==> config.mk <==
export PLATFORM = ihp-sg13g2
export DESIGN_NAME = uart_param_flat
export DESIGN_NICKNAME = d
export VERILOG_FILES = /design/src/rtl/uart_param_if.sv /design/src/rtl/uart_param.sv /design/src/flat_wrapper.sv
export SDC_FILE = /design/constraint.sdc
export NUM_CORES = 1
export LEC_CHECK = 0
export BUFFER_PORTS_ARGS = -buffer_cell sg13g2_buf_2
export CAP_MARGIN = 20
export CORE_UTILIZATION = 60
export CTS_BUF_LIST = sg13g2_buf_4
export CTS_CLUSTER_DIAMETER = 30
export DETAILED_ROUTE_END_ITERATION = 6
export GPL_TIMING_DRIVEN = 0
export PLACE_DENSITY = 0.81
export SLEW_MARGIN = 10
export SYNTH_ARGS = -nofsm -noshare
export SYNTH_HDL_FRONTEND = slang
export SYNTH_SLANG_ARGS = --single-unit
==> constraint.sdc <==
create_clock -name clk -period 3.3 [get_ports clk]
set_input_delay 0.495 -clock clk [delete_from_list [all_inputs] [get_ports clk]]
set_output_delay 0.495 -clock clk [all_outputs]
set_load 0.01 [all_outputs]
==> src/rtl/uart_param_if.sv <==
// Client-side bundle of the UART: baud/frame configuration plus both valid/ready handshakes.
// The client drives through the master modport and the UART core sits on the slave modport.
interface uart_param_if #(
  parameter int unsigned DATA_BITS = 8,
  parameter int unsigned BAUD_W    = 24
);
  logic [BAUD_W-1:0]    baud;
  logic [1:0]           parity_mode;
  logic                 two_stop;
  logic [DATA_BITS-1:0] tx_data;
  logic                 tx_valid;
  logic                 tx_ready;
  logic [DATA_BITS-1:0] rx_data;
  logic                 rx_valid;
  logic                 rx_ready;
  logic                 rx_parity_err;
  logic                 rx_frame_err;
  logic                 rx_overrun;
  logic                 overrun_clr;

  modport master (
    output baud, parity_mode, two_stop, tx_data, tx_valid, rx_ready, overrun_clr,
    input  tx_ready, rx_data, rx_valid, rx_parity_err, rx_frame_err, rx_overrun
  );

  modport slave (
    input  baud, parity_mode, two_stop, tx_data, tx_valid, rx_ready, overrun_clr,
    output tx_ready, rx_data, rx_valid, rx_parity_err, rx_frame_err, rx_overrun
  );
endinterface

==> src/rtl/uart_param.sv <==
// Full-duplex UART with a runtime baud rate from a fractional tick accumulator,
// configurable parity/stop bits and a 16x-oversampled receiver with error reporting.
module uart_param #(
  parameter int unsigned SYS_CLK_RATE = 50000000,
  parameter int unsigned DATA_BITS    = 8,
  parameter int unsigned OVERSAMPLE   = 16,
  parameter int unsigned BAUD_W       = 24
) (
  input  logic         clk,
  input  logic         rst,
  uart_param_if.slave  bus,
  output logic         tx,
  input  logic         rx
);
  localparam int unsigned CNT_W = $clog2(OVERSAMPLE);
  localparam int unsigned BIT_W = $clog2(DATA_BITS);
  localparam logic [CNT_W-1:0] CNT_LAST = CNT_W'(OVERSAMPLE - 1);
  localparam logic [CNT_W-1:0] CNT_HALF = CNT_W'(OVERSAMPLE / 2 - 1);
  localparam logic [BIT_W-1:0] BIT_LAST = BIT_W'(DATA_BITS - 1);
  localparam logic [31:0]      CLK_RATE = 32'(SYS_CLK_RATE);

  typedef enum logic [2:0] {TX_IDLE, TX_START, TX_DATA, TX_PARITY, TX_STOP1, TX_STOP2} tx_state_t;
  typedef enum logic [1:0] {RX_IDLE, RX_START, RX_DATA, RX_STOP_OR_PAR} rx_state_t;

  // Shared oversample tick: accumulate OVERSAMPLE*baud, wrap at the system clock rate
  logic [31:0] acc, acc_n;
  logic        tick;

  always_comb acc_n = acc + (32'(OVERSAMPLE) * 32'(bus.baud[BAUD_W-1:0]));

  always_ff @(posedge clk or posedge rst) begin
    if (rst) begin
      acc  <= '0;
      tick <= 1'b0;
    end else if (acc_n >= CLK_RATE) begin
      acc  <= acc_n - CLK_RATE;
      tick <= 1'b1;
    end else begin
      acc  <= acc_n;
      tick <= 1'b0;
    end
  end

  // Transmitter; tx_arm holds the line idle until the first tick after accept
  tx_state_t            tx_state;
  logic [CNT_W-1:0]     tx_cnt;
  logic [BIT_W-1:0]     tx_bit;
  logic [DATA_BITS-1:0] tx_sh;
  logic                 tx_par_en, tx_par_bit, tx_two, tx_arm;

  always_ff @(posedge clk or posedge rst) begin
    if (rst) begin
      tx_state     <= TX_IDLE;
      tx_cnt       <= '0;
      tx_bit       <= '0;
      tx_sh        <= '0;
      tx_par_en    <= 1'b0;
      tx_par_bit   <= 1'b0;
      tx_two       <= 1'b0;
      tx_arm       <= 1'b0;
      tx           <= 1'b1;
      bus.tx_ready <= 1'b1;
    end else begin
      case (tx_state)
        TX_IDLE: begin
          if (bus.tx_valid && bus.tx_ready) begin
            tx_sh        <= bus.tx_data;
            tx_par_en    <= (bus.parity_mode == 2'b01) || (bus.parity_mode == 2'b10);
            tx_par_bit   <= (^bus.tx_data) ^ bus.parity_mode[1];
            tx_two       <= bus.two_stop;
            tx_arm       <= 1'b1;
            bus.tx_ready <= 1'b0;
            tx_state     <= TX_START;
          end
        end
        default: begin
          if (tick) begin
            if (tx_arm) begin
              tx_arm <= 1'b0;
              tx     <= 1'b0;
              tx_cnt <= '0;
            end else if (tx_cnt != CNT_LAST) begin
              tx_cnt <= tx_cnt + CNT_W'(1);
            end else begin
              tx_cnt <= '0;
              case (tx_state)
                TX_START: begin
                  tx       <= tx_sh[0];
                  tx_sh    <= tx_sh >> 1;
                  tx_bit   <= '0;
                  tx_state <= TX_DATA;
                end
                TX_DATA: begin
                  if (tx_bit == BIT_LAST) begin
                    tx       <= tx_par_en ? tx_par_bit : 1'b1;
                    tx_state <= tx_par_en ? TX_PARITY : TX_STOP1;
                  end else begin
                    tx     <= tx_sh[0];
                    tx_sh  <= tx_sh >> 1;
                    tx_bit <= tx_bit + BIT_W'(1);
                  end
                end
                TX_PARITY: begin
                  tx       <= 1'b1;
                  tx_state <= TX_STOP1;
                end
                TX_STOP1: begin
                  if (tx_two) begin
                    tx_state <= TX_STOP2;
                  end else begin
                    tx_state     <= TX_IDLE;
                    bus.tx_ready <= 1'b1;
                  end
                end
                default: begin
                  tx_state     <= TX_IDLE;
                  bus.tx_ready <= 1'b1;
                end
              endcase
            end
          end
        end
      endcase
    end
  end

  // Receiver input synchroniser and edge history
  logic rx_s1, rx_s2, rx_prev;

  always_ff @(posedge clk or posedge rst) begin
    if (rst) begin
      rx_s1   <= 1'b1;
      rx_s2   <= 1'b1;
      rx_prev <= 1'b1;
    end else begin
      rx_s1   <= rx;
      rx_s2   <= rx_s1;
      rx_prev <= rx_s2;
    end
  end

  rx_state_t            rx_state;
  logic [CNT_W-1:0]     rx_cnt;
  logic [BIT_W-1:0]     rx_bit;
  logic [DATA_BITS-1:0] rx_sh;
  logic                 rx_par_en, rx_odd, rx_perr, rx_in_par, rx_take;

  // Half a bit into the start bit, then once per bit
  always_comb begin
    rx_take = 1'b0;
    if (tick) rx_take = (rx_state == RX_START) ? (rx_cnt == CNT_HALF) : (rx_cnt == CNT_LAST);
  end

  always_ff @(posedge clk or posedge rst) begin
    if (rst) begin
      rx_state          <= RX_IDLE;
      rx_cnt            <= '0;
      rx_bit            <= '0;
      rx_sh             <= '0;
      rx_par_en         <= 1'b0;
      rx_odd            <= 1'b0;
      rx_perr           <= 1'b0;
      rx_in_par         <= 1'b0;
      bus.rx_data       <= '0;
      bus.rx_valid      <= 1'b0;
      bus.rx_parity_err <= 1'b0;
      bus.rx_frame_err  <= 1'b0;
      bus.rx_overrun    <= 1'b0;
    end else begin
      if (bus.rx_valid && bus.rx_ready) bus.rx_valid <= 1'b0;
      if (bus.overrun_clr) bus.rx_overrun <= 1'b0;
      case (rx_state)
        RX_IDLE: begin
          if (rx_prev && !rx_s2) begin
            rx_state  <= RX_START;
            rx_cnt    <= '0;
            rx_perr   <= 1'b0;
            rx_par_en <= (bus.parity_mode == 2'b01) || (bus.parity_mode == 2'b10);
            rx_odd    <= bus.parity_mode[1];
          end
        end
        default: begin
          if (tick && !rx_take) begin
            rx_cnt <= rx_cnt + CNT_W'(1);
          end else if (rx_take) begin
            rx_cnt <= '0;
            case (rx_state)
              RX_START: begin
                rx_bit   <= '0;
                rx_state <= rx_s2 ? RX_IDLE : RX_DATA;
              end
              RX_DATA: begin
                rx_sh <= {rx_s2, rx_sh[DATA_BITS-1:1]};
                if (rx_bit == BIT_LAST) begin
                  rx_in_par <= rx_par_en;
                  rx_state  <= RX_STOP_OR_PAR;
                end else begin
                  rx_bit <= rx_bit + BIT_W'(1);
                end
              end
              default: begin
                if (rx_in_par) begin
                  rx_perr   <= rx_s2 ^ (^rx_sh) ^ rx_odd;
                  rx_in_par <= 1'b0;
                end else begin
                  // Stop sample: deliver the word, overwriting an unread one
                  bus.rx_data       <= rx_sh;
                  bus.rx_parity_err <= rx_perr;
                  bus.rx_frame_err  <= !rx_s2;
                  bus.rx_valid      <= 1'b1;
                  if (bus.rx_valid && !bus.rx_ready) bus.rx_overrun <= 1'b1;
                  rx_state <= RX_IDLE;
                end
              end
            endcase
          end
        end
      endcase
    end
  end
endmodule

==> src/flat_wrapper.sv <==
// flat-port wrapper written by rule: the top's interface ports become plain ports
module uart_param_flat 
#(
  parameter int unsigned SYS_CLK_RATE = 50000000,
  parameter int unsigned DATA_BITS    = 8,
  parameter int unsigned OVERSAMPLE   = 16,
  parameter int unsigned BAUD_W       = 24
)
  (clk, rst, tx, rx, bus_baud, bus_parity_mode, bus_two_stop, bus_tx_data, bus_tx_valid, bus_rx_ready, bus_overrun_clr, bus_tx_ready, bus_rx_data, bus_rx_valid, bus_rx_parity_err, bus_rx_frame_err, bus_rx_overrun);
  uart_param_if #(.DATA_BITS(DATA_BITS), .BAUD_W(BAUD_W)) bus_i ();
  input  logic clk;
  input  logic rst;
  output logic tx;
  input  logic rx;
  input wire logic [$bits(bus_i.baud)-1:0] bus_baud;
  input wire logic [$bits(bus_i.parity_mode)-1:0] bus_parity_mode;
  input wire logic [$bits(bus_i.two_stop)-1:0] bus_two_stop;
  input wire logic [$bits(bus_i.tx_data)-1:0] bus_tx_data;
  input wire logic [$bits(bus_i.tx_valid)-1:0] bus_tx_valid;
  input wire logic [$bits(bus_i.rx_ready)-1:0] bus_rx_ready;
  input wire logic [$bits(bus_i.overrun_clr)-1:0] bus_overrun_clr;
  output wire logic [$bits(bus_i.tx_ready)-1:0] bus_tx_ready;
  output wire logic [$bits(bus_i.rx_data)-1:0] bus_rx_data;
  output wire logic [$bits(bus_i.rx_valid)-1:0] bus_rx_valid;
  output wire logic [$bits(bus_i.rx_parity_err)-1:0] bus_rx_parity_err;
  output wire logic [$bits(bus_i.rx_frame_err)-1:0] bus_rx_frame_err;
  output wire logic [$bits(bus_i.rx_overrun)-1:0] bus_rx_overrun;
  assign bus_i.baud = bus_baud;
  assign bus_i.parity_mode = bus_parity_mode;
  assign bus_i.two_stop = bus_two_stop;
  assign bus_i.tx_data = bus_tx_data;
  assign bus_i.tx_valid = bus_tx_valid;
  assign bus_i.rx_ready = bus_rx_ready;
  assign bus_i.overrun_clr = bus_overrun_clr;
  assign bus_tx_ready = bus_i.tx_ready;
  assign bus_rx_data = bus_i.rx_data;
  assign bus_rx_valid = bus_i.rx_valid;
  assign bus_rx_parity_err = bus_i.rx_parity_err;
  assign bus_rx_frame_err = bus_i.rx_frame_err;
  assign bus_rx_overrun = bus_i.rx_overrun;
  uart_param #(.SYS_CLK_RATE(SYS_CLK_RATE), .DATA_BITS(DATA_BITS), .OVERSAMPLE(OVERSAMPLE), .BAUD_W(BAUD_W)) u_core (.clk(clk), .rst(rst), .bus(bus_i), .tx(tx), .rx(rx));
endmodule
==> flow_metrics.tcl, run 1 <==
set metrics [dict create \
    pwr-share-comb_pct 50.5 \
    finalMaxSlewViolations 0 \
    gp_congestion 0.485 \
    failed_checks "max-fanout violations" \
    synth_comb_area_leader "simple AND/OR/NAND/NOR gates" \
    ctsResizeCount 0 \
    clk_pin_slew_ns 0.05 \
    fill_cells 941 \
    grt_pass1_vias 5727 \
    final_cell_mix "nand2_1 (91), dfrbpq_1 (89), buf_1 (87)" \
    drc 0 \
    wl_um 20900 \
    critPathMaxStageDelay_ns 0.28 \
    drv_fanout 1 \
    dp_cells 894 \
    cts_buffers 17 \
    io_buffer_count 41 \
    finalNonFillerCells 918 \
    setup_ws_ns 0.376 \
    worstSetupPathType "in -> reg" \
    diodes 0 \
    dp_hpwl_um 16600 \
    grt_max_degree 17 \
    dieArea_um2 30400 \
    arrival_ns 3.09 \
    cp_slowest_cell "a221oi_1" \
    timing.rr.end "u_core.acc[13]" \
    initial_core_util_pct 61.6 \
    slew_headroom_pct 81.5 \
    holdBufCountCts 0 \
    crit_top_cell "buf_1" \
    power_frac_clock_pct 8.5 \
    grt_setup_unrepaired "false" \
    synth_compound_area_share_pct 17.1 \
    outcome "complete, but fails checks" \
    syn_inst 816 \
    switching_share_pct 36.2 \
    ys_types 32 \
    hp-start "u_core.rx_s1" \
    switching_power_mw 1.86 \
    synthSimpleGateAreaFrac_pct 24.4 \
    postSynthAreaPerCell_um2 14.3 \
    timing.hold.ws_ns 0.200 \
    pre_cts_ws_ns 0.0874 \
    cts_tree "built" \
    io_pins 55 \
    fin_tns_setup_ns 0 \
    die_h_um 174 \
    power_mw 5.13 \
    std_cell_rows 36 \
    finalHoldViolCount 0 \
    crit_chain "buf_4 > buf_1 > o21ai_1 > a221oi_1 > a21o_1 > nand2_1 > o21ai_1 > nand4_1 > a21oi_2 > buf_1 > a22oi_1 > a21oi_2 > nand2_2 > buf_4 > buf_1 > nand2b_1 > xor2_1" \
    wl_per_cell_um 22.8 \
    place_area_um2 12300 \
    period_needed_ns 2.92 \
    fin_area_um2 12600 \
    max_freq_mhz 342 \
    final_layout_size_suffix_gt1_share_pct 9.37 \
    cts.sinks 89 \
    firstDrtPassIters 5 \
    worst-path-max-fanout 8 \
    rr_startpoint "u_core.acc[11]" \
    tightest_slew_ns 0.464 \
    synth_seq_area_share_pct 37.5 \
    synth_mux_area_share_pct 4.21 \
    p_int_mw 3.27 \
    final_common_cell "nand2_1" \
    finish.utilization_pct 66.5 \
    syn-num-nets 857 \
    power_density_nw_per_um2 409 \
    critPathCaptureType "register" \
    required_ns 3.46 \
    setup_viol 0 \
    htree_levels 4 \
    cts_root_buf "buf_4" \
    drtIter0Drc 549 \
    vias 6060 \
    taps 0 \
    syn-cell-area_um2 11600 \
    worst_hold_path.num_cells 0 \
    viasPerCell 6.60 \
    leakagePower_nw 462 \
    clockBufferDepth 2 \
    post-cts-setup-buffers 0 \
    ys_warn_count 1 \
    whs_endpoint "u_core.rx_s2" \
    nets 954 \
    clk_latency_ns 0.29 \
    gr-total-overflow 0 \
    worst_hold_path_type "reg -> reg" \
    reg2regPathDepth 17 \
    drv_cap 0 \
    ys.flop_type "dfrbpq_1" \
    grt_pass1_wl_um 34900 \
    synth_xor_xnor_area_share_pct 9.74 \
    ant_nets 0 \
    sequentialPowerShare_pct 41.0 \
    antenna_found_initial 0 \
    area_growth_syn_to_layout_pct 7.96 \
    skew_ns 0.00945 \
    coreArea_um2 18900 \
    ir_worst_vdd_uv 6080 \
    start_kind "input pin" \
    fin_crit_sh_pct 88.6 \
    grt_usage_pct 9.50 \
    ys_ff_latch 89 \
    reg2reg_slack_ns 0.40 \
    die_x_um 174 \
]
metal layers:
layer / vias to the layer above / global-route usage (%) / wire, µm
Metal1: 3078 / - / -
Metal2: 2711 / 26.9 / 11700
Metal3: 268 / 12.5 / 7940
Metal4: 3 / 0.373 / 1250
Metal5: - / 0 / 14
power groups by stage:
stage               clock [mW]  combinational [mW]  sequential, mW
floorplan                    0                2.03            2.10
global placement             0                2.38            2.12
detailed placement           0                2.54            2.13
CTS                      0.454                2.57            2.11
global route             0.491                2.89            2.13
finish                   0.437                2.59            2.11
flip-flops by register name (all words and copies together), names as in the netlist, 2 cells and up:
register / count
u_core.tx_state: 3
u_core.rx_state: 2
u_core.tx_bit: 3
u_core.rx_cnt: 4
u_core.tx_sh: 8
u_core.acc: 28
u_core.bus.rx_data: 8
u_core.tx_cnt: 4
u_core.rx_bit: 3
u_core.rx_sh: 8
worst max path at each step:
stage                              start             end  cells after the start  slack [ns]
after floorplan              bus_baud[7]  u_core.acc[23]                     17        0.79
after global placement       bus_baud[0]  u_core.acc[23]                     18        0.36
after detailed placement     bus_baud[7]  u_core.acc[13]                     17        0.09
after CTS                    bus_baud[7]  u_core.acc[13]                     17        0.40
after global routing      u_core.acc[11]  u_core.acc[28]                     19        0.12
final                        bus_baud[7]  u_core.acc[13]                     17        0.38
synthesized netlist by cell type, types with 25 or more instances:
cell type   n  area (µm²)
nand2_1    91         660
a21oi_1    49         445
xnor2_1    52         755
mux2_1     27         490
dfrbpq_1   89        4360
xor2_1     26         377
buf_1      50         363
nand3_1    32         290
nor3_1     25         227
inv_1      38         207
nor2_1     43         312
o21ai_1    83         753
final cells by class:
type                       instances  area (µm²)  share of cell area [%]
multi-input combinational        619        6450                    51.4
timing repair buffer              78         640                    5.10
inverter                          38         207                    1.65
clock inverter                     7        38.1                   0.303
buffer                            70         611                    4.87
sequential                        89        4360                    34.7
clock buffer                      17         247                    1.97
critical path, delay by kind of cell:
kind,cells,cell delay (ns)
xor gates and xnor gates,1,0.10
and+or+nand+nor,4,0.63
buffers and inverters,5,0.66
AOI/OAI and AO/OA,7,1.19
logic make-up after synthesis:
kind of cell              count (synthesis)
muxes                                    27
DFF                                      89
buffers and inverters                   108
and+or+nand+nor                         320
xor gates and xnor gates                 78
AOI/OAI and AO/OA                       194
No activity file was read; power rests on OpenSTA's default activity.
==> run 2, diff against run 1 <==
--- a/config.mk
+++ b/config.mk
@@ -13,6 +13,7 @@
 export DETAILED_ROUTE_END_ITERATION = 6
 export GPL_TIMING_DRIVEN = 0
 export PLACE_DENSITY = 0.81
+export RECOVER_POWER = 50
 export SLEW_MARGIN = 10
 export SYNTH_ARGS = -nofsm -noshare
 export SYNTH_HDL_FRONTEND = slang
==> run 2 against run 1 <==
- the flow still finishes with violations (max-fanout violations)
- clock skew is 0.00059 ns lower
- count of clock-buffer cells in the layout stayed put
- global-route usage stayed put
- die area stayed put
- non-clock buffer count stayed put
- sequential power hardly changed
- register-to-register slack hardly changed
- flip-flop and latch count stayed put
- worst setup slack worse by 0.0018 ns
- largest power group unchanged
==> flow_metrics.tcl, run 2 (synthesis results as in run 1) <==
set metrics [dict create \
    std_cell_rows 36 \
    power_frac_clock_pct 8.5 \
    largest-register "u_core.acc" \
    pre_cts_ws_ns 0.0874 \
    final_common_cell "buf_1" \
    clockBufferDepth 2 \
    grt_pass1_vias 5727 \
    critPathCaptureType "register" \
    fill_cells 948 \
    pwr-share-comb_pct 50.4 \
    rr_startpoint "u_core.acc[11]" \
    firstDrtPassIters 5 \
    worst_hold_path_type "reg -> reg" \
    die_x_um 174 \
    dp_hpwl_um 16600 \
    ant_nets 0 \
    dieArea_um2 30400 \
    viasPerCell 6.58 \
    fin_crit_sh_pct 88.7 \
    worstSetupPathType "in -> reg" \
    final_layout_size_suffix_gt1_share_pct 7.73 \
    cts_buffers 17 \
    period_needed_ns 2.93 \
    required_ns 3.46 \
    critPathTopFamily "compound AO/OA/AOI/OAI gates" \
    clk_pin_slew_ns 0.05 \
    crit_top_cell "buf_1" \
    setup_viol 0 \
    cp_slowest_cell "a221oi_1" \
    drv_fanout 1 \
    power_density_nw_per_um2 409 \
    cp_num_buf_inv 5 \
    cts.sinks 89 \
    finalMaxSlewViolations 0 \
    hp-start "u_core.rx_s1" \
    vias 6039 \
    worst-path-max-fanout 8 \
    io_pins 55 \
    coreArea_um2 18900 \
    power_mw 5.13 \
    wl_um 20900 \
    crit_chain "buf_4 > buf_1 > o21ai_1 > a221oi_1 > a21o_1 > nand2_1 > o21ai_1 > nand4_1 > a21oi_2 > buf_1 > a22oi_1 > a21oi_2 > nand2_2 > buf_4 > buf_1 > nand2b_1 > xor2_1" \
    switching_power_mw 1.86 \
    tightest_slew_ns 0.462 \
    grt_usage_pct 9.50 \
    p_int_mw 3.27 \
    holdBufCountCts 0 \
    route.metal4.wl_um 1290 \
    die_h_um 174 \
    initial_core_util_pct 61.6 \
    grt_setup_unrepaired "false" \
    antenna_found_initial 0 \
    failed_checks "max-fanout violations" \
    taps 0 \
    leakagePower_nw 462 \
    final_cell_mix "buf_1 (102), nand2_1 (91), dfrbpq_1 (89)" \
    slew_headroom_pct 81.6 \
    nets 954 \
    io_buffer_count 41 \
    drc 0 \
    metal3WireLength_um 7940 \
    grt_pass1_wl_um 34900 \
    arrival_ns 3.09 \
    ctsResizeCount 0 \
    switching_share_pct 36.2 \
    area_growth_syn_to_layout_pct 7.72 \
    start_kind "input pin" \
    wl_per_cell_um 22.8 \
    skew_ns 0.00885 \
    sequentialPowerShare_pct 41.1 \
    drv_cap 0 \
    diodes 0 \
    setup.worst_path.start "bus_baud[7]" \
    outcome "complete, but fails checks" \
    cts_tree "built" \
    clk_latency_ns 0.29 \
    gr-total-overflow 0 \
    critPathMaxStageDelay_ns 0.28 \
    htree_levels 4 \
    grt_max_degree 17 \
    max_freq_mhz 342 \
    finalHoldViolCount 0 \
    setup_ws_ns 0.374 \
    post-cts-setup-buffers 0 \
    fin_tns_setup_ns 0 \
    cts_root_buf "buf_4" \
    wirelength_metal2_um 11600 \
    ir_worst_vdd_uv 6060 \
    gp_congestion 0.485 \
    largest_reg_flops 28 \
    drtIter0Drc 586 \
]
[run 2: cell count changes in the layout (fill, tap and decap cells not counted)]
cell | previous run | this run
buf_1 | 87 | 102
buf_2 | 52 | 37
[run 2: metrics by stage]
| stage | hold WS [ns] | cells | instance area, µm² | utilization (%) |
|---|---|---|---|---|
| after floorplan | 0.184 | 816 | 11600 | - |
| after global placement | 0.189 | 857 | 12000 | 63.6 |
| after detailed placement | 0.189 | 894 | 12300 | 65.0 |
| after CTS | 0.202 | 918 | 12600 | 66.5 |
| after global routing | 0.206 | 918 | 12500 | 66.4 |
| final | 0.200 | 918 | 12500 | 66.4 |
[run 2: cell type report]
cell class	instances	area (µm²)	area share, %
clock buffers	17	247	1.97
multi-input cells	619	6450	51.5
plain buffers	70	611	4.88
flip-flops and latches	89	4360	34.8
repair buffers	78	613	4.90
inverters	38	207	1.65
clock inverters	7	38.1	0.304
[run 2: power groups by stage]
stage / Sequential, mW / Combinational (mW) / Clock (mW)
floorplan: 2.10 / 2.03 / 0
global placement: 2.12 / 2.38 / 0
detailed placement: 2.13 / 2.54 / 0
CTS: 2.11 / 2.57 / 0.454
global route: 2.13 / 2.88 / 0.491
finish: 2.11 / 2.59 / 0.435
[run 2: path summary, 6_finish.rpt]
check	end	slack [ns]	depth (start not counted)
worst min register to register	u_core.rx_s2	0.20	0
worst max register to register	u_core.acc[13]	0.39	17
worst min-delay path	u_core.rx_s2	0.20	0
worst max-delay path	u_core.acc[13]	0.37	17
min in group asynchronous	u_core.rx_state[0]	0.66	4
max in group asynchronous	u_core.tick	2.06	6
[run 2: metal layers]
layer,vias up,part of all wire (%),track usage (%)
Metal2,2697,56,26.9
Metal1,3077,-,-
Metal4,3,6.2,0.373
Metal3,262,38,12.5
Metal5,-,0.096,0
